$ cat src/rtl/keypad_scanner_if.sv
// rtl/keypad_scanner_if.sv - keypad matrix and debounced key output bundle
//
// Purpose: groups the keypad matrix lines and the debounced key result of one
//          keypad_scanner instance.
// Signals:
//   rows_n      4  keypad rows, pulled up, low = contact (keypad -> scanner)
//   cols_n      4  one-hot active-low column drive (scanner -> keypad)
//   keys        4  debounced key code (scanner -> consumer)
//   keypressed  1  high while a debounced key is held (scanner -> consumer)
// Modports: master = scanner side, slave = keypad/consumer side.

interface keypad_scanner_if;
   logic [3:0] rows_n;
   logic [3:0] cols_n;
   logic [3:0] keys;
   logic       keypressed;

   modport master (
      input  rows_n,
      output cols_n,
      output keys,
      output keypressed
   );

   modport slave (
      output rows_n,
      input  cols_n,
      input  keys,
      input  keypressed
   );
endinterface

$ cat src/rtl/keypad_scanner.sv
// rtl/keypad_scanner.sv - 4x4 matrix keypad scanner with synchroniser and debounce
//
// Purpose: drives the keypad columns one at a time, samples the synchronised
//          rows after a settle time, picks the highest-priority pressed key per
//          full scan and publishes it once it is stable for DEBOUNCE_SCANS scans.
// Ports:
//   CLOCK_25  in   system clock (25 MHz)
//   reset     in   synchronous reset, active high
//   kp        master modport: rows_n in, cols_n/keys/keypressed out (registered)

module keypad_scanner #(
   parameter int SETTLE_CYCLES  = 1250,
   parameter int DEBOUNCE_SCANS = 16
) (
   input  logic             CLOCK_25,
   input  logic             reset,
   keypad_scanner_if.master kp
);

   localparam int SW = (SETTLE_CYCLES > 1) ? $clog2(SETTLE_CYCLES) : 1;
   localparam int DW = $clog2(DEBOUNCE_SCANS + 1);
   localparam logic [SW-1:0] SETTLE_LAST = SW'(SETTLE_CYCLES - 1);
   localparam logic [DW-1:0] CNT_MAX     = DW'(DEBOUNCE_SCANS);
   localparam logic [DW-1:0] CNT_FIRE    = DW'(DEBOUNCE_SCANS - 1);

   typedef enum logic [1:0] {
      COL0 = 2'd0,
      COL1 = 2'd1,
      COL2 = 2'd2,
      COL3 = 2'd3
   } col_state_t;

   col_state_t      state;
   col_state_t      state_next;
   logic [SW-1:0]   settle;
   logic [3:0]      rows_meta;
   logic [3:0]      rows_s;

   logic            cand_valid;
   logic [3:0]      cand_code;
   logic            prev_valid;
   logic [3:0]      prev_code;
   logic [DW-1:0]   cnt;

   logic            apply_pend;
   logic            apply_valid;
   logic [3:0]      apply_code;

   logic            hit;
   logic [1:0]      hit_row;
   logic [1:0]      col_idx;
   logic [1:0]      next_idx;
   logic [3:0]      hit_code;
   logic            res_valid;
   logic [3:0]      res_code;

   // Phone-layout code for the key at (row, col).
   function automatic logic [3:0] code_of(input logic [1:0] row, input logic [1:0] col);
      logic [3:0] c;
      case ({row, col})
         4'h0: c = 4'd1;
         4'h1: c = 4'd2;
         4'h2: c = 4'd3;
         4'h3: c = 4'd10;
         4'h4: c = 4'd4;
         4'h5: c = 4'd5;
         4'h6: c = 4'd6;
         4'h7: c = 4'd11;
         4'h8: c = 4'd7;
         4'h9: c = 4'd8;
         4'hA: c = 4'd9;
         4'hB: c = 4'd12;
         4'hC: c = 4'd14;
         4'hD: c = 4'd0;
         4'hE: c = 4'd15;
         4'hF: c = 4'd13;
      endcase
      return c;
   endfunction

   always_comb begin
      state_next = COL0;
      case (state)
         COL0:    state_next = COL1;
         COL1:    state_next = COL2;
         COL2:    state_next = COL3;
         COL3:    state_next = COL0;
         default: state_next = COL0;
      endcase
   end

   assign col_idx  = state;
   assign next_idx = state_next;

   // Lowest pressed row in the driven column; descending loop lets row 0 win.
   always_comb begin
      hit     = 1'b0;
      hit_row = 2'd0;
      for (int r = 3; r >= 0; r--) begin
         if (!rows_s[r]) begin
            hit     = 1'b1;
            hit_row = 2'(r);
         end
      end
   end

   assign hit_code = code_of(hit_row, col_idx);

   // Full-scan result as seen at the COL3 sample; an earlier column always wins.
   // "none" carries code 0 so that result comparison is a plain equality.
   assign res_valid = cand_valid | hit;
   assign res_code  = cand_valid ? cand_code : (hit ? hit_code : 4'd0);

   always_ff @(posedge CLOCK_25) begin
      if (reset) begin
         rows_meta     <= 4'hF;
         rows_s        <= 4'hF;
         state         <= COL0;
         settle        <= '0;
         cand_valid    <= 1'b0;
         cand_code     <= 4'd0;
         prev_valid    <= 1'b0;
         prev_code     <= 4'd0;
         cnt           <= '0;
         apply_pend    <= 1'b0;
         apply_valid   <= 1'b0;
         apply_code    <= 4'd0;
         kp.cols_n     <= 4'b1110;
         kp.keys       <= 4'd0;
         kp.keypressed <= 1'b0;
      end else begin
         rows_meta  <= kp.rows_n;
         rows_s     <= rows_meta;
         apply_pend <= 1'b0;

         // Outputs follow the debounce decision by one cycle; a "none" event
         // drops keypressed but keeps the last code on keys.
         if (apply_pend) begin
            if (apply_valid) begin
               kp.keys       <= apply_code;
               kp.keypressed <= 1'b1;
            end else begin
               kp.keypressed <= 1'b0;
            end
         end

         if (settle == SETTLE_LAST) begin
            settle    <= '0;
            state     <= state_next;
            kp.cols_n <= ~(4'b0001 << next_idx);

            if (state == COL3) begin
               cand_valid <= 1'b0;
               cand_code  <= 4'd0;
               if ({res_valid, res_code} == {prev_valid, prev_code}) begin
                  if (cnt != CNT_MAX) begin
                     cnt <= cnt + 1'b1;
                  end
                  // Fire only on the transition into saturation.
                  if (cnt == CNT_FIRE) begin
                     apply_pend  <= 1'b1;
                     apply_valid <= res_valid;
                     apply_code  <= res_code;
                  end
               end else begin
                  cnt        <= DW'(1);
                  prev_valid <= res_valid;
                  prev_code  <= res_code;
               end
            end else if (!cand_valid && hit) begin
               cand_valid <= 1'b1;
               cand_code  <= hit_code;
            end
         end else begin
            settle <= settle + 1'b1;
         end
      end
   end

endmodule

$ cat src/flat_wrapper.sv
// flat-port wrapper written by rule: the top's interface ports become plain ports
module keypad_scanner_flat 
#(
   parameter int SETTLE_CYCLES  = 1250,
   parameter int DEBOUNCE_SCANS = 16
)
  (CLOCK_25, reset, kp_rows_n, kp_cols_n, kp_keys, kp_keypressed);
  keypad_scanner_if kp_i ();
  input  logic CLOCK_25;
  input  logic reset;
  input wire logic [$bits(kp_i.rows_n)-1:0] kp_rows_n;
  output wire logic [$bits(kp_i.cols_n)-1:0] kp_cols_n;
  output wire logic [$bits(kp_i.keys)-1:0] kp_keys;
  output wire logic [$bits(kp_i.keypressed)-1:0] kp_keypressed;
  assign kp_i.rows_n = kp_rows_n;
  assign kp_cols_n = kp_i.cols_n;
  assign kp_keys = kp_i.keys;
  assign kp_keypressed = kp_i.keypressed;
  keypad_scanner #(.SETTLE_CYCLES(SETTLE_CYCLES), .DEBOUNCE_SCANS(DEBOUNCE_SCANS)) u_core (.CLOCK_25(CLOCK_25), .reset(reset), .kp(kp_i));
endmodule
$ cat config.mk
export PLATFORM = asap7
export DESIGN_NAME = keypad_scanner_flat
export DESIGN_NICKNAME = d
export VERILOG_FILES = /design/src/rtl/keypad_scanner_if.sv /design/src/rtl/keypad_scanner.sv /design/src/flat_wrapper.sv
export SDC_FILE = /design/constraint.sdc
export NUM_CORES = 1
export LEC_CHECK = 0
export ABC_AREA = 0
export BUFFER_PORTS_ARGS = -buffer_cell BUFx2_ASAP7_75t_R
export CORE_AREA = 1 1 8.9 9.1
export CORNER = WC
export DETAILED_ROUTE_END_ITERATION = 8
export DIE_AREA = 0 0 9.9 10.1
export PLACE_DENSITY_LB_ADDON = 0.2
export SETUP_SLACK_MARGIN = 50.0
export SYNTH_ARGS = -nofsm -noshare
export SYNTH_HDL_FRONTEND = slang
export SYNTH_SLANG_ARGS = --single-unit
$ cat constraint.sdc
# times in ps, capacitances in fF
create_clock -name CLOCK_25 -period 770 [get_ports CLOCK_25]
set_input_delay 38.5 -clock CLOCK_25 [delete_from_list [all_inputs] [get_ports CLOCK_25]]
set_output_delay 38.5 -clock CLOCK_25 [all_outputs]
set_load 5 [all_outputs]
# [Word level (Yosys, flattened, before mapping)]
# Memory sizes are Yosys's and may differ from the RTL's.
# Cells that the tools add are included.
[totals] wordCells=62 n_memories=1 in_bits=6 regBits=51 rom_bits=64 output_inout_bits=9
[mem_list] memory="(no name shown)" words=16 width=4 rd=1 rd_ports_with_merged_regs=0 wr=0 line="keypad_scanner.sv:60" rtl="case ({row, col})"
[op_classes] eq_ne=8 bitwise_logic=5 reduce_logical=11 addsub=2 shift=1 muxes=19
[ops] op="4-bit two-way mux" count=4
[ops] op="11-bit by 1-bit adder with 11-bit output, second input constant" count=1
[ops] op="11-bit == test, second input constant" count=1
[ops] op="5-bit two-way mux" count=2
[ops] op="1-bit two-way mux" count=8
[ops] op="2-bit two-way mux" count=4
[ops] op="2-bit one-hot mux with 4 select lines" count=1
[ops] op="3-bit AND reduction" count=2
[ops] op="5-bit by 1-bit adder with 5-bit output, second input constant" count=1
[ops] op="5-bit by 4-bit == test with 1-bit output, second input constant" count=1
[ops] op="5-bit == test" count=1
[ops] op="5-bit inequality test, second input constant" count=1
[ops] op="2-bit == test, second input constant" count=2
[ops] op="4-bit NOT" count=1
[ops] op="2-bit AND reduction" count=2
[ops] op="4-bit AND reduction" count=1
[ops] op="4-bit OR reduction" count=1
[ops] op="1-bit by 2-bit left shift with 4-bit output, first input constant" count=1
[ops] op="1-bit NOT" count=3
[ops] op="2-bit by 1-bit == test with 1-bit output, second input constant" count=1
[ops] op="2-bit logical NOT" count=1
[ops] op="2-bit inequality test, second input constant" count=1
[ops] op="2-bit nonzero test" count=1
[ops] op="2-bit OR reduction" count=1
[ops] op="3 further kinds" count=3

# [Logic depth before layout (Yosys ltp)]
# Gate-level depths: netlist (run 1).
# An unclocked memory read counts as a cell.
[depth] ltp_word=10 ltp_mapped=10 depth_no_buf=9

# [Least setup slack after synthesis (run 1)]
# OpenSTA, ideal clock, no wires.
[synth_path] path_type="register -> register" start="register u_core.rows_s[2]" end="register u_core.cnt[2]" n_path_buf=1 slack_ps=256.3 synth_period_minus_slack_ps=513.7 required_time_ps=742.5 setup_time_ps=27.5 arrival_time_ps=486.2 path_stages_with_launch=10 cell_sequence="DFFHQNx1 -> NOR2x1 -> OA211x2 -> AO21x1 -> OA22x2 -> XNOR2x1 -> AND4x2 -> BUFx6f -> AO22x1 -> AND2x4"
[synth_between] elab_chain_cells=9 elab_cells_between_ends=14 cone_classes="2 x eq/ne; 9 x mux; 1 x bitwise; 1 x reduce/logical; 1 x memory"
[synth_lines] element="from (decl)" line="keypad_scanner.sv:37" rtl="logic [3:0] rows_s;"
[synth_lines] element="from (signal assigned)" line="keypad_scanner.sv:133" rtl="rows_s <= rows_meta;"
[synth_lines] element="2-bit two-way mux (3 in a row)" line="keypad_scanner.sv:100" rtl="if (!rows_s[r]) begin"
[synth_lines] element="memory 16 x 4 bit"
[synth_lines] element="4-bit two-way mux (2 in a row)" line="keypad_scanner.sv:112" rtl="assign res_code = cand_valid ? cand_code : (hit ? hit_code : 4'd0);"
[synth_lines] element="5-bit == test *" line="keypad_scanner.sv:155" rtl="if ({res_valid, res_code} == {prev_valid, prev_code}) begin"
[synth_lines] element="2-bit inequality test (no line)"
[synth_lines] element="3-bit AND reduction (no line)"
[synth_lines] element="to (signal assigned)" line="keypad_scanner.sv:157" rtl="cnt <= cnt + 1'b1;"
[synth_lines] element="to (decl)" line="keypad_scanner.sv:43" rtl="logic [DW-1:0] cnt;"
# Mark *: on every way between the ends. The rest lies on a longest branch, timed or not.
# A chain may end at the register's enable or synchronous reset.

# [Worst setup path in the final report (run 1)]
[layout_path] start="register u_core.state[0], in the netlist u_core.col_idx[0]" end="register u_core.prev_code[0]"
[layout_between] elab_chain_cells=6 elab_cells_between_ends=7 cone_classes="2 x eq/ne; 2 x mux; 1 x bitwise; 1 x reduce/logical; 1 x memory"
[layout_lines] element="from (decl)" line="keypad_scanner.sv:33" rtl="col_state_t state;"
[layout_lines] element="from (signal assigned)" line="keypad_scanner.sv:149" rtl="state <= state_next;"
[layout_lines] element="memory 16 x 4 bit"
[layout_lines] element="4-bit two-way mux (2 in a row)" line="keypad_scanner.sv:112"
[layout_lines] element="5-bit == test" line="keypad_scanner.sv:155"
[layout_lines] element="1-bit NOT (no line)"
[layout_lines] element="3-bit AND reduction (no line)"
[layout_lines] element="to (signal assigned)" line="keypad_scanner.sv:168" rtl="prev_code <= res_code;"
[layout_lines] element="to (decl)" line="keypad_scanner.sv:42" rtl="logic [3:0] prev_code;"
# Several ways; a longest one is shown, not always the timed one.

==> results.md, run 1 <==
- Worst slew margin: 0.452
- Actual transition at the worst max-transition pin: 175 ps
- FF+latch area: 14.9 um2
- Number of primary I/O pins: 15
- Post-Synthesis Mean Instance Area: 0.130 um2
- Cell type with the highest aggregate area in the netlist: DFFHQNx1_ASAP7_75t_R
- Clock network latency to the later pin of the worst-skew pair: 88 ps
- Post-CTS repair timing setup buffer count: 0
- Cell variety after synth: 37
- Most common cell in the synthesized netlist: DFFHQNx1_ASAP7_75t_R
- Required time at the worst-slack endpoint: 838 ps
- Overall global routing resource usage: 0.0695
- Overall die width: 9.90 um
- Total via count in the routed design: 2281
- Vertical die dimension: 10.1 um
- Cts bufs inserted: 5
- Post-Layout Inst Area: 38.8 um2
- Highest attainable clock frequency: 1.64 GHz
- RePlAce Congestion: 0.535
- Number of filler cells placed in the layout: 334
- Cell Rows: 29
- Total power consumption of the routed design: 0.000101 W
- Fraction of final layout cells sized beyond drive strength 1: 0.322
- Power density of the placed cells: 2600 nW/um2
- Max-Cap Viols: 0
- Hpwl dp: 367 um
- Post-place instance area: 37.5 um2
- Worst Setup End Kind: flop
- Period utilization: 0.791
- Post-Route Skew: 10.0 ps
- Maximum fanout along the worst path: 17
- Average vias per placed instance: 6.46
- # diodes: 0
- Final setup violation count: 0
- Number of warnings issued by yosys: 1
- Post-placement worst setup slack: 181 ps
- Synth Cell Area: 36.3 um2
- Post-detailed-route DRC marker count: 0
- M4 Wirelength: 33 um
- Final #Nets: 300
- Sum of negative setup slack: 0 ps
- Synth area leaders: DFFHQNx1_ASAP7_75t_R (41%), NAND2x1_ASAP7_75t_R (6.3%), AND3x1_ASAP7_75t_R (5.8%)
- Syn Inst Count: 280
- Number of detailed-route iterations in the first pass: 4
- Flop and latch count out of synthesis: 51
- Area share of the leading cell type in the synthesized netlist: 0.410
- Outcome: finished, final reports clean
- Detailed-routed wire length on M3: 253 um
- Ranking of synthesized cells by instance count: DFFHQNx1_ASAP7_75t_R (51), INVx1_ASAP7_75t_R (30), NAND2x1_ASAP7_75t_R (26), AND3x1_ASAP7_75t_R (24), AO21x1_ASAP7_75t_R (16)
- Footprint of the multi-input gates: 18.5 um2
- Category of the worst setup path launch point: flop
- Setup repair after global routing missed its margin: no
- Maximum number of pins on one net before global-route repair: 19
- Min Tclk post-route: 609 ps
- Routed wirelength normalized by instance count: 1.48 um
- Uppermost metal layer occupied by signal nets: M5
- Critical setup path kind: reg -> reg
- Vias in the first global route: 2079
- Die Area: 100 um2
- Fin. Hold Viols: 0
- Buffer type at the clock tree root: BUFx2_ASAP7_75t_R
- Starting density of the core: 0.592
- GRT overflow: 0
- Maximum level of the CTS H-tree: 2
- Number of antenna-violating nets in the routed design: 0
- First DRT Iteration DRCs: 55
- CTS tree: built
- Wire length the detailed router placed on M2: 223 um
- Async set-reset flop share out of synthesis: 0
- Clock net sink count: 51
- Class of the worst hold path: in -> reg
- Wire length of the first global-routing pass: 906 um
- Total nets after synthesis: 286
- Routed Wire Length: 524 um
- Final-report max-slew violation count: 0
- Final critical-path setup slack: 161 ps
- Fraction of the yosys area taken by sequential cells: 0.410
- Clk pin slew, worst setup/hold paths: 75 ps
- Layout overhead on the synthesized area: 6.95%
- Dominant synthesized flop cell: DFFHQNx1_ASAP7_75t_R
- Leakage: 496 nW
- IR Drop Worst-Case VDD: 0.830 mV
- Critical path arrival: 676 ps
- Max Root-Sink Buffers: 2
- Number of I/O port buffers: 14
- Area of the core region: 61.3 um2
## cells in the final DEF, fill, tap and decap left out, drive strengths merged, types with 2 or more instances in the layout
| cell | instances |
|---|---|
| DFFHQN | 51 |
| INV | 33 |
| BUF | 29 |
| NAND2 | 26 |
| AND3 | 24 |
| AO21 | 19 |
| NOR2 | 16 |
| AND2 | 15 |
| OA21 | 14 |
| OR3 | 13 |
| OA211 | 13 |
| OR2 | 8 |
| XNOR2 | 7 |
| AND4 | 5 |
| OAI22 | 4 |
| OAI21 | 3 |
| OR4 | 2 |
| AOI21 | 2 |
| AOI211 | 2 |
| AO221 | 2 |
## cell type report
cell class	instances	area share
Inverter	31	0.0353
Clock inverter	2	0.00489
Sequential cell	51	0.383
Multi-Input combinational cell	182	0.477
Timing Repair Buffer	23	0.0432
Tap cell	58	0.0436
Clock buffer	6	0.0124
## state kept, by name, summed over array words and instances, names as in the netlist, 2 cells and up
signal	cells
u_core.apply_code	4
u_core.cand_code	4
u_core.cnt	5
u_core.col_idx	2
u_core.kp.cols_n	4
u_core.kp.keys	4
u_core.prev_code	4
u_core.rows_meta	4
u_core.rows_s	4
u_core.settle	11
## worst max-delay path, cell delays in order, from the launching register on
cell and delay [ps]:
DFFHQNx1_ASAP7_75t_R 152, INVx1_ASAP7_75t_R 72, AO21x1_ASAP7_75t_R 48, AO221x2_ASAP7_75t_R 67
XNOR2x1_ASAP7_75t_R 38, AOI221x1_ASAP7_75t_R 23, AND4x2_ASAP7_75t_R 102, OA211x2_ASAP7_75t_R 59
AO21x1_ASAP7_75t_R 26
## worst paths after layout
check	slack, ps	end	cells past startpoint	from
min reg2reg	66	u_core.rows_s[3]	1	u_core.rows_meta[3]
max reg2reg	161	u_core.prev_code[0]	8	u_core.col_idx[0]
max	161	u_core.prev_code[0]	8	u_core.col_idx[0]
min	3	u_core.apply_code[1]	2	reset
## through the flow
| step | util | hold slack [ps] | std cells |
|---|---|---|---|
| floorplan | - | 54.9 | 280 |
| global placement | 0.612 | 64.6 | 337 |
| detailed placement | 0.612 | 67.9 | 337 |
| CTS | 0.633 | 4.17 | 353 |
| global route | 0.633 | 3.96 | 353 |
| finish | 0.633 | 2.88 | 353 |
## cells by family after synthesis
kind of cell | count (synthesis) | synth area share
buffers and inverters | 47 | 0.0796
and+or+nand+nor | 111 | 0.279
AOI/OAI and AO/OA | 63 | 0.196
DFF | 51 | 0.410
xor gates and xnor gates | 8 | 0.0362
## layer usage
layer  vias up  GRT usage
M3          87      0.135
M2        1214      0.160
M5           0     0.0220
M4          18     0.0219
M6           0          0
M7           -          0
M1         962          -
## power by group
group,switching (W),total (W),internal [W]
Sequential,0.000000871,0.0000631,0.0000621
Clock,0.0000203,0.0000287,0.00000845
Combinational,0.00000458,0.00000892,0.00000399
## repair_timing
| action | in CTS | in global routing |
|---|---|---|
| gates resized for setup | 0 | 0 |
| hold buffers | 8 | 0 |
| endpoints found under the setup margin | 0 | 0 |
| hold endpoints to repair | 4 | 0 |
Power figures use the tool's default switching activity.
==> run 2: changes to the inputs <==
--- a/config.mk
+++ b/config.mk
@@ -7,10 +7,10 @@
 export LEC_CHECK = 0
 export ABC_AREA = 0
 export BUFFER_PORTS_ARGS = -buffer_cell BUFx2_ASAP7_75t_R
-export CORE_AREA = 1 1 8.9 9.1
+export CORE_AREA = 1 1 9.3 9.5
 export CORNER = WC
 export DETAILED_ROUTE_END_ITERATION = 8
-export DIE_AREA = 0 0 9.9 10.1
+export DIE_AREA = 0 0 10.3 10.5
 export PLACE_DENSITY_LB_ADDON = 0.2
 export SETUP_SLACK_MARGIN = 50.0
 export SYNTH_ARGS = -nofsm -noshare
==> constraint.sdc (replaced) <==
# times in ps, capacitances in fF
create_clock -name CLOCK_25 -period 510 [get_ports CLOCK_25]
set_input_delay 25.5 -clock CLOCK_25 [delete_from_list [all_inputs] [get_ports CLOCK_25]]
set_output_delay 25.5 -clock CLOCK_25 [all_outputs]
set_load 5 [all_outputs]
==> results.md, run 2 (same netlist as run 1, synthesis figures left out) <==
- Post-placement worst setup slack: -6.71 ps (was 181 ps)
- Fin. Hold Viols: 0 (unchanged)
- Area of the core region: 69.2 um2 (was 61.3 um2)
- Fraction of final layout cells sized beyond drive strength 1: 0.396 (was 0.322)
- Final setup violation count: 8 (was 0)
- Max-Cap Viols: 0 (unchanged)
- Actual transition at the worst max-transition pin: 235 ps (was 175 ps)
- Overall die width: 10.3 um (was 9.90 um)
- CTS tree: built (unchanged)
- Overall global routing resource usage: 0.0705 (was 0.0695)
- First DRT Iteration DRCs: 41 (was 55)
- Routed Wire Length: 581 um (was 524 um)
- Category of the worst setup path launch point: flop (unchanged)
- Min Tclk post-route: 519 ps (was 609 ps)
- Footprint of the multi-input gates: 18.8 um2 (was 18.5 um2)
- Period utilization: 1.02 (was 0.791)
- Flip-flop count of the largest register, all copies and words added: 11 (unchanged)
- Worst Setup End Kind: flop (unchanged)
- Most frequent standard cell in the layout excluding fill and tap cells: DFFHQNx1_ASAP7_75t_R (unchanged)
- FF+latch area: 14.9 um2 (unchanged)
- Number of detailed-route iterations in the first pass: 4 (unchanged)
- Max Root-Sink Buffers: 2 (unchanged)
- Slowest CP cell: DFFHQNx1_ASAP7_75t_R (unchanged)
- Worst slew margin: 0.264 (was 0.452)
- Wire length of the first global-routing pass: 1020 um (was 906 um)
- Post-detailed-route DRC marker count: 0 (unchanged)
- Highest attainable clock frequency: 1.93 GHz (was 1.64 GHz)
- RePlAce Congestion: 0.542 (was 0.535)
- Final core utilization: 0.606 (was 0.633)
- Post-Route Skew: 9.12 ps (was 10.0 ps)
- Clock network latency to the later pin of the worst-skew pair: 87 ps (was 88 ps)
- Clk pin slew, worst setup/hold paths: 72 ps (was 75 ps)
- Number of primary I/O pins: 15 (unchanged)
- Power density of the placed cells: 4040 nW/um2 (was 2600 nW/um2)
- Critical path's largest stage delay: 112 ps (was 152 ps)
- Final #Nets: 331 (was 300)
- Critical path arrival: 588 ps (was 676 ps)
- Number of antenna-violating nets in the routed design: 0 (unchanged)
- Registers with the most flip-flops: u_core.settle: 11 flops, u_core.cnt: 5 flops (unchanged)
- Setup repair after global routing missed its margin: yes (was no)
- Buffer type at the clock tree root: BUFx2_ASAP7_75t_R (unchanged)
- Critical path cell sequence: BUFx3 -> AND3x1 -> AO21x1 -> AO221x2 -> XNOR2x1 -> AOI221x1 -> AND4x2 -> AND3x1 -> AO21x2 (was INVx1 -> AO21x1 -> AO221x2 -> XNOR2x1 -> AOI221x1 -> AND4x2 -> OA211x2 -> AO21x1)
- Leakage: 561 nW (was 496 nW)
- Required time at the worst-slack endpoint: 579 ps (was 838 ps)
- Post-route insts no fill: 388 (was 353)
- Total via count in the routed design: 2491 (was 2281)
- Cts bufs inserted: 5 (unchanged)
- Routed wirelength normalized by instance count: 1.50 um (was 1.48 um)
- Starting density of the core: 0.525 (was 0.592)
- Cell Rows: 31 (was 29)
- Violations in the final reports: negative setup slack
- Final critical-path setup slack: -9.48 ps (was 161 ps)
- Maximum fanout along the worst path: 8 (was 17)
- Layout overhead on the synthesized area: 15.6% (was 6.95%)
- Critical setup path kind: reg -> reg (unchanged)
- Final-report max-slew violation count: 0 (unchanged)
- Class of the worst hold path: in -> reg (unchanged)
- Vias in the first global route: 2351 (was 2079)
- Maximum level of the CTS H-tree: 2 (unchanged)
- Vertical die dimension: 10.5 um (was 10.1 um)
- Number of I/O port buffers: 14 (unchanged)
- Number of instances in the placed design: 359 (was 337)
- Die Area: 108 um2 (was 100 um2)
- IR Drop Worst-Case VDD: 1.47 mV (was 0.830 mV)
- Register with the highest flop count: u_core.settle (unchanged)
- # diodes: 0 (unchanged)
- Average vias per placed instance: 6.42 (was 6.46)
- Sum of negative setup slack: -47.3 ps (was 0 ps)
- Hpwl dp: 395 um (was 367 um)
- Clock net sink count: 51 (unchanged)
- Outcome: finished with violations (was finished, final reports clean)
- Most repeated library cell on the critical path: AND3x1_ASAP7_75t_R (was AO21x1_ASAP7_75t_R)
- Commonest cells after routing, fill and taps aside: DFFHQNx1_ASAP7_75t_R (51), BUFx2_ASAP7_75t_R (49), INVx1_ASAP7_75t_R (30) (was DFFHQNx1_ASAP7_75t_R (51), INVx1_ASAP7_75t_R (30), BUFx2_ASAP7_75t_R (28))
- Number of filler cells placed in the layout: 381 (was 334)
- Maximum number of pins on one net before global-route repair: 23 (was 19)
- GRT overflow: 0 (unchanged)
-- run 2: cell count changes in the layout (fill, tap and decap cells not counted), sizes merged --
| cell | change |
|---|---|
| BUF | +30 |
| INV | -1 |
| AND4 | +2 |
-- run 2: layer usage --
layer | track usage | up-vias | share of wire | wire length, um
M5 | 0.0148 | 0 | 0.021 | 12
M6 | 0 | 0 | 0 | 0
M1 | - | 1031 | - | -
M2 | 0.162 | 1331 | 0.40 | 234
M4 | 0.0206 | 18 | 0.072 | 42
M7 | 0 | - | 0 | 0
M3 | 0.144 | 111 | 0.50 | 292
-- run 2: critical path: cells and delay by family (launching register included) --
family                    cells  cell delay (ps)
buffers and inverters         1               41
xor gates and xnor gates      1               34
DFF                           1              112
and+or+nand+nor               3              159
AOI/OAI and AO/OA             4              152
-- run 2: worst paths after layout --
check | slack (ps) | to | from | depth (start not counted)
hold reg to reg | 63 | u_core.rows_s[3] | u_core.rows_meta[3] | 1
setup / recovery | -9 | u_core.apply_code[0] | u_core.rows_s[2] | 9
hold / removal | 12 | u_core.rows_meta[2] | kp_rows_n[2] | 4
setup reg to reg | -9 | u_core.apply_code[0] | u_core.rows_s[2] | 9
-- run 2: power breakdown --
| part | total (W) | internal (W) | switching (W) |
|---|---|---|---|
| Sequential | 0.0000946 | 0.0000937 | 0.000000785 |
| Clock | 0.0000565 | 0.0000261 | 0.0000304 |
| Combinational | 0.0000183 | 0.00000906 | 0.00000881 |
| Total | 0.000169 | 0.000129 | 0.0000400 |
-- run 2: timing repair --
| action | in CTS | in global routing |
|---|---|---|
| setup endpoints to repair | 18 | 17 |
| pin swaps | 4 | 8 |
| setup buffers | 10 | 1 |
| hold buffers | 8 | 0 |
| resized for setup | 7 | 1 |
| gates cloned | 2 | 0 |
| endpoints found under the hold margin | 4 | 0 |
-- run 2: final cells by class --
type / instances / share of cell area
Clock buffer: 7 / 0.0209
Clock inverter: 1 / 0.00278
Inverter: 31 / 0.0327
Multi-Input combinational cell: 184 / 0.449
Sequential cell: 51 / 0.355
Tap cell: 62 / 0.0431
Timing Repair Buffer: 52 / 0.0963
-- run 2: through the flow --
step	total power (W)	cell area (um2)	hold slack (ps)
CTS	0.000170	41.8	8.36
global route	0.000174	41.9	2.85
global placement	0.000113	39.1	65.4
floorplan	0.000111	36.3	41.9
finish	0.000169	41.9	12.2
detailed placement	0.000113	39.1	65.5
==> run 3: changes to the inputs <==
--- a/config.mk
+++ b/config.mk
@@ -7,10 +7,11 @@
 export LEC_CHECK = 0
 export ABC_AREA = 0
 export BUFFER_PORTS_ARGS = -buffer_cell BUFx2_ASAP7_75t_R
-export CORE_AREA = 1 1 9.3 9.5
+export CORE_AREA = 1 1 8.9 9.1
 export CORNER = WC
 export DETAILED_ROUTE_END_ITERATION = 8
-export DIE_AREA = 0 0 10.3 10.5
+export DIE_AREA = 0 0 9.9 10.1
+export GPL_TIMING_DRIVEN = 0
 export PLACE_DENSITY_LB_ADDON = 0.2
 export SETUP_SLACK_MARGIN = 50.0
 export SYNTH_ARGS = -nofsm -noshare
==> constraint.sdc (replaced) <==
# times in ps, capacitances in fF
create_clock -name CLOCK_25 -period 669 [get_ports CLOCK_25]
set_input_delay 33.45 -clock CLOCK_25 [delete_from_list [all_inputs] [get_ports CLOCK_25]]
set_output_delay 33.45 -clock CLOCK_25 [all_outputs]
set_load 5 [all_outputs]
==> results.md, run 3 (same netlist as run 1, synthesis figures left out) <==
- Outcome: finished, final reports clean (was finished with violations)
- Cell Rows: 29 (was 31)
- CTS tree: built (unchanged)
- Uppermost metal layer occupied by signal nets: M5 (unchanged)
- Actual transition at the worst max-transition pin: 110 ps (was 235 ps)
- Die Area: 100 um2 (was 108 um2)
- Average vias per placed instance: 6.41 (was 6.42)
- Vias in the first global route: 2242 (was 2351)
- Largest delay contributor family on the critical path: compound AO/OA/AOI/OAI gates (was simple AND/OR/NAND/NOR gates)
- Number of detailed-route iterations in the first pass: 3 (was 4)
- Min Tclk post-route: 569 ps (was 519 ps)
- Maximum fanout along the worst path: 10 (was 8)
- Critical path's largest stage delay: 125 ps (was 112 ps)
- Category of the worst setup path launch point: flop (unchanged)
- Critical path arrival: 634 ps (was 588 ps)
- Overall die width: 9.90 um (was 10.3 um)
- # diodes: 0 (unchanged)
- Most frequent standard cell in the layout excluding fill and tap cells: DFFHQNx1_ASAP7_75t_R (unchanged)
- Number of antenna-violating nets in the routed design: 0 (unchanged)
- First DRT Iteration DRCs: 36 (was 41)
- Commonest cells after routing, fill and taps aside: DFFHQNx1_ASAP7_75t_R (51), BUFx2_ASAP7_75t_R (37), INVx1_ASAP7_75t_R (30) (was DFFHQNx1_ASAP7_75t_R (51), BUFx2_ASAP7_75t_R (49), INVx1_ASAP7_75t_R (30))
- Critical path launch point: u_core.rows_s[2] (unchanged)
- Overall global routing resource usage: 0.0720 (was 0.0705)
- Post-CTS repair timing setup buffer count: 0 (was 10)
- IR Drop Worst-Case VDD: 1.22 mV (was 1.47 mV)
- Number of I/O port buffers: 13 (was 14)
- Buffer type at the clock tree root: BUFx2_ASAP7_75t_R (unchanged)
- Detailed-routed wire length on M3: 273 um (was 292 um)
- GRT overflow: 0 (unchanged)
- Footprint of the multi-input gates: 18.5 um2 (was 18.8 um2)
- Max Root-Sink Buffers: 2 (unchanged)
- Launch instance of the worst min-delay path: reset (was kp_rows_n[2])
- Critical path cell sequence: NOR2x1 -> OA211x2 -> AO21x1 -> OA22x2 -> XNOR2x1 -> AND4x2 -> BUFx6f -> AO22x1 -> AND2x4 (was BUFx3 -> AND3x1 -> AO21x1 -> AO221x2 -> XNOR2x1 -> AOI221x1 -> AND4x2 -> AND3x1 -> AO21x2)
- Number of instances in the placed design: 351 (was 359)
- Final setup violation count: 0 (was 8)
- Routed wirelength normalized by instance count: 1.51 um (was 1.50 um)
- Worst slew margin: 0.658 (was 0.264)
- Class of the worst hold path: in -> reg (unchanged)
- Clk pin slew, worst setup/hold paths: 64 ps (was 72 ps)
- Total via count in the routed design: 2345 (was 2491)
- Final core utilization: 0.659 (was 0.606)
- Number of filler cells placed in the layout: 347 (was 381)
- Layout overhead on the synthesized area: 11.3% (was 15.6%)
- Register with the highest flop count: u_core.settle (unchanged)
- Total power consumption of the routed design: 0.000122 W (was 0.000169 W)
- Leakage: 538 nW (was 561 nW)
- Wire length of the first global-routing pass: 950 um (was 1020 um)
- Highest attainable clock frequency: 1.76 GHz (was 1.93 GHz)
- Maximum level of the CTS H-tree: 2 (unchanged)
- Area of the core region: 61.3 um2 (was 69.2 um2)
- Number of primary I/O pins: 15 (unchanged)
- Worst Setup End Kind: flop (unchanged)
- Fin. Hold Viols: 0 (unchanged)
- Cts hold-fix bufs: 9 (was 8)
- Final #Nets: 315 (was 331)
- Clock net sink count: 51 (unchanged)
- Count of buffering cells on the critical path with inverters included: 1 (unchanged)
- Final-report max-slew violation count: 0 (unchanged)
- Worst reg2reg path startpoint: u_core.rows_s[2] (unchanged)
- Maximum number of pins on one net before global-route repair: 15 (was 23)
- Critical setup path kind: reg -> reg (unchanged)
- Cts bufs inserted: 5 (unchanged)
- Sum of negative setup slack: 0 ps (was -47.3 ps)
- Post-detailed-route DRC marker count: 0 (unchanged)
- Post-route insts no fill: 366 (was 388)
- RePlAce Congestion: 0.529 (was 0.542)
- Post-Route Skew: 9.28 ps (was 9.12 ps)
- Slowest CP cell: DFFHQNx1_ASAP7_75t_R (unchanged)
- Vertical die dimension: 10.1 um (was 10.5 um)
- Period utilization: 0.850 (was 1.02)
- Flip-flop count of the largest register, all copies and words added: 11 (unchanged)
- Routed Wire Length: 551 um (was 581 um)
- Fraction of final layout cells sized beyond drive strength 1: 0.351 (was 0.396)
- Clock network latency to the later pin of the worst-skew pair: 85 ps (was 87 ps)
- Registers with the most flip-flops: u_core.settle: 11 flops, u_core.cnt: 5 flops (unchanged)
- Max-Cap Viols: 0 (unchanged)
- M4 Wirelength: 28 um (was 42 um)
- Power density of the placed cells: 3030 nW/um2 (was 4040 nW/um2)
- Starting density of the core: 0.592 (was 0.525)
- Wire length the detailed router placed on M2: 241 um (was 234 um)
- Required time at the worst-slack endpoint: 734 ps (was 579 ps)
- FF+latch area: 14.9 um2 (unchanged)
- Hpwl dp: 404 um (was 395 um)
- Setup repair after global routing missed its margin: no (was yes)
- # resized after CTS: 0 (was 7)
## run 3: report_power, final
group | switching (W) | internal [W]
combinational | 0.00000560 | 0.00000537
clock | 0.0000208 | 0.0000178
sequential | 0.000000978 | 0.0000714
## run 3: tightest hold or removal path, cell delays in order
cell and delay [ps]:
BUFx2_ASAP7_75t_R 19, BUFx2_ASAP7_75t_R 43, OR3x1_ASAP7_75t_R 31, INVx1_ASAP7_75t_R 10
## run 3: final timing paths
kind | to | slack [ps] | depth (start not counted)
setup / recovery | u_core.cnt[2] | 100 | 9
hold reg to reg | u_core.rows_s[3] | 63 | 1
setup reg to reg | u_core.cnt[2] | 100 | 9
hold / removal | u_core.col_idx[1] | 23 | 4
## run 3: area by class of cell
type / count / share of cell area
Tap cell: 58 / 0.0419
Clock buffer: 6 / 0.0199
Buffer: 16 / 0.0376
Multi-Input combinational cell: 182 / 0.459
Inverter: 31 / 0.0339
Sequential cell: 51 / 0.368
Timing Repair Buffer: 22 / 0.0397
## run 3: per-stage QoR
| stage | hold WS (ps) | setup slack, ps | area (um2) |
|---|---|---|---|
| 4_1_cts | 20.4 | 104 | 40.4 |
| 3_3_place_gp | 64.2 | 117 | 38.9 |
| 2_1_floorplan | 49.8 | 155 | 36.3 |
| 3_5_place_dp | 65.2 | 116 | 38.9 |
| 6_report | 22.7 | 100 | 40.4 |
| 5_1_grt | 19.5 | 86.8 | 40.4 |
## run 3: metal layers
| metal | vias to the layer above | track usage |
|---|---|---|
| M2 | 1269 | 0.166 |
| M1 | 993 | - |
| M4 | 13 | 0.0187 |
| M5 | 0 | 0.0129 |
| M7 | - | 0 |
| M6 | 0 | 0 |
| M3 | 70 | 0.150 |
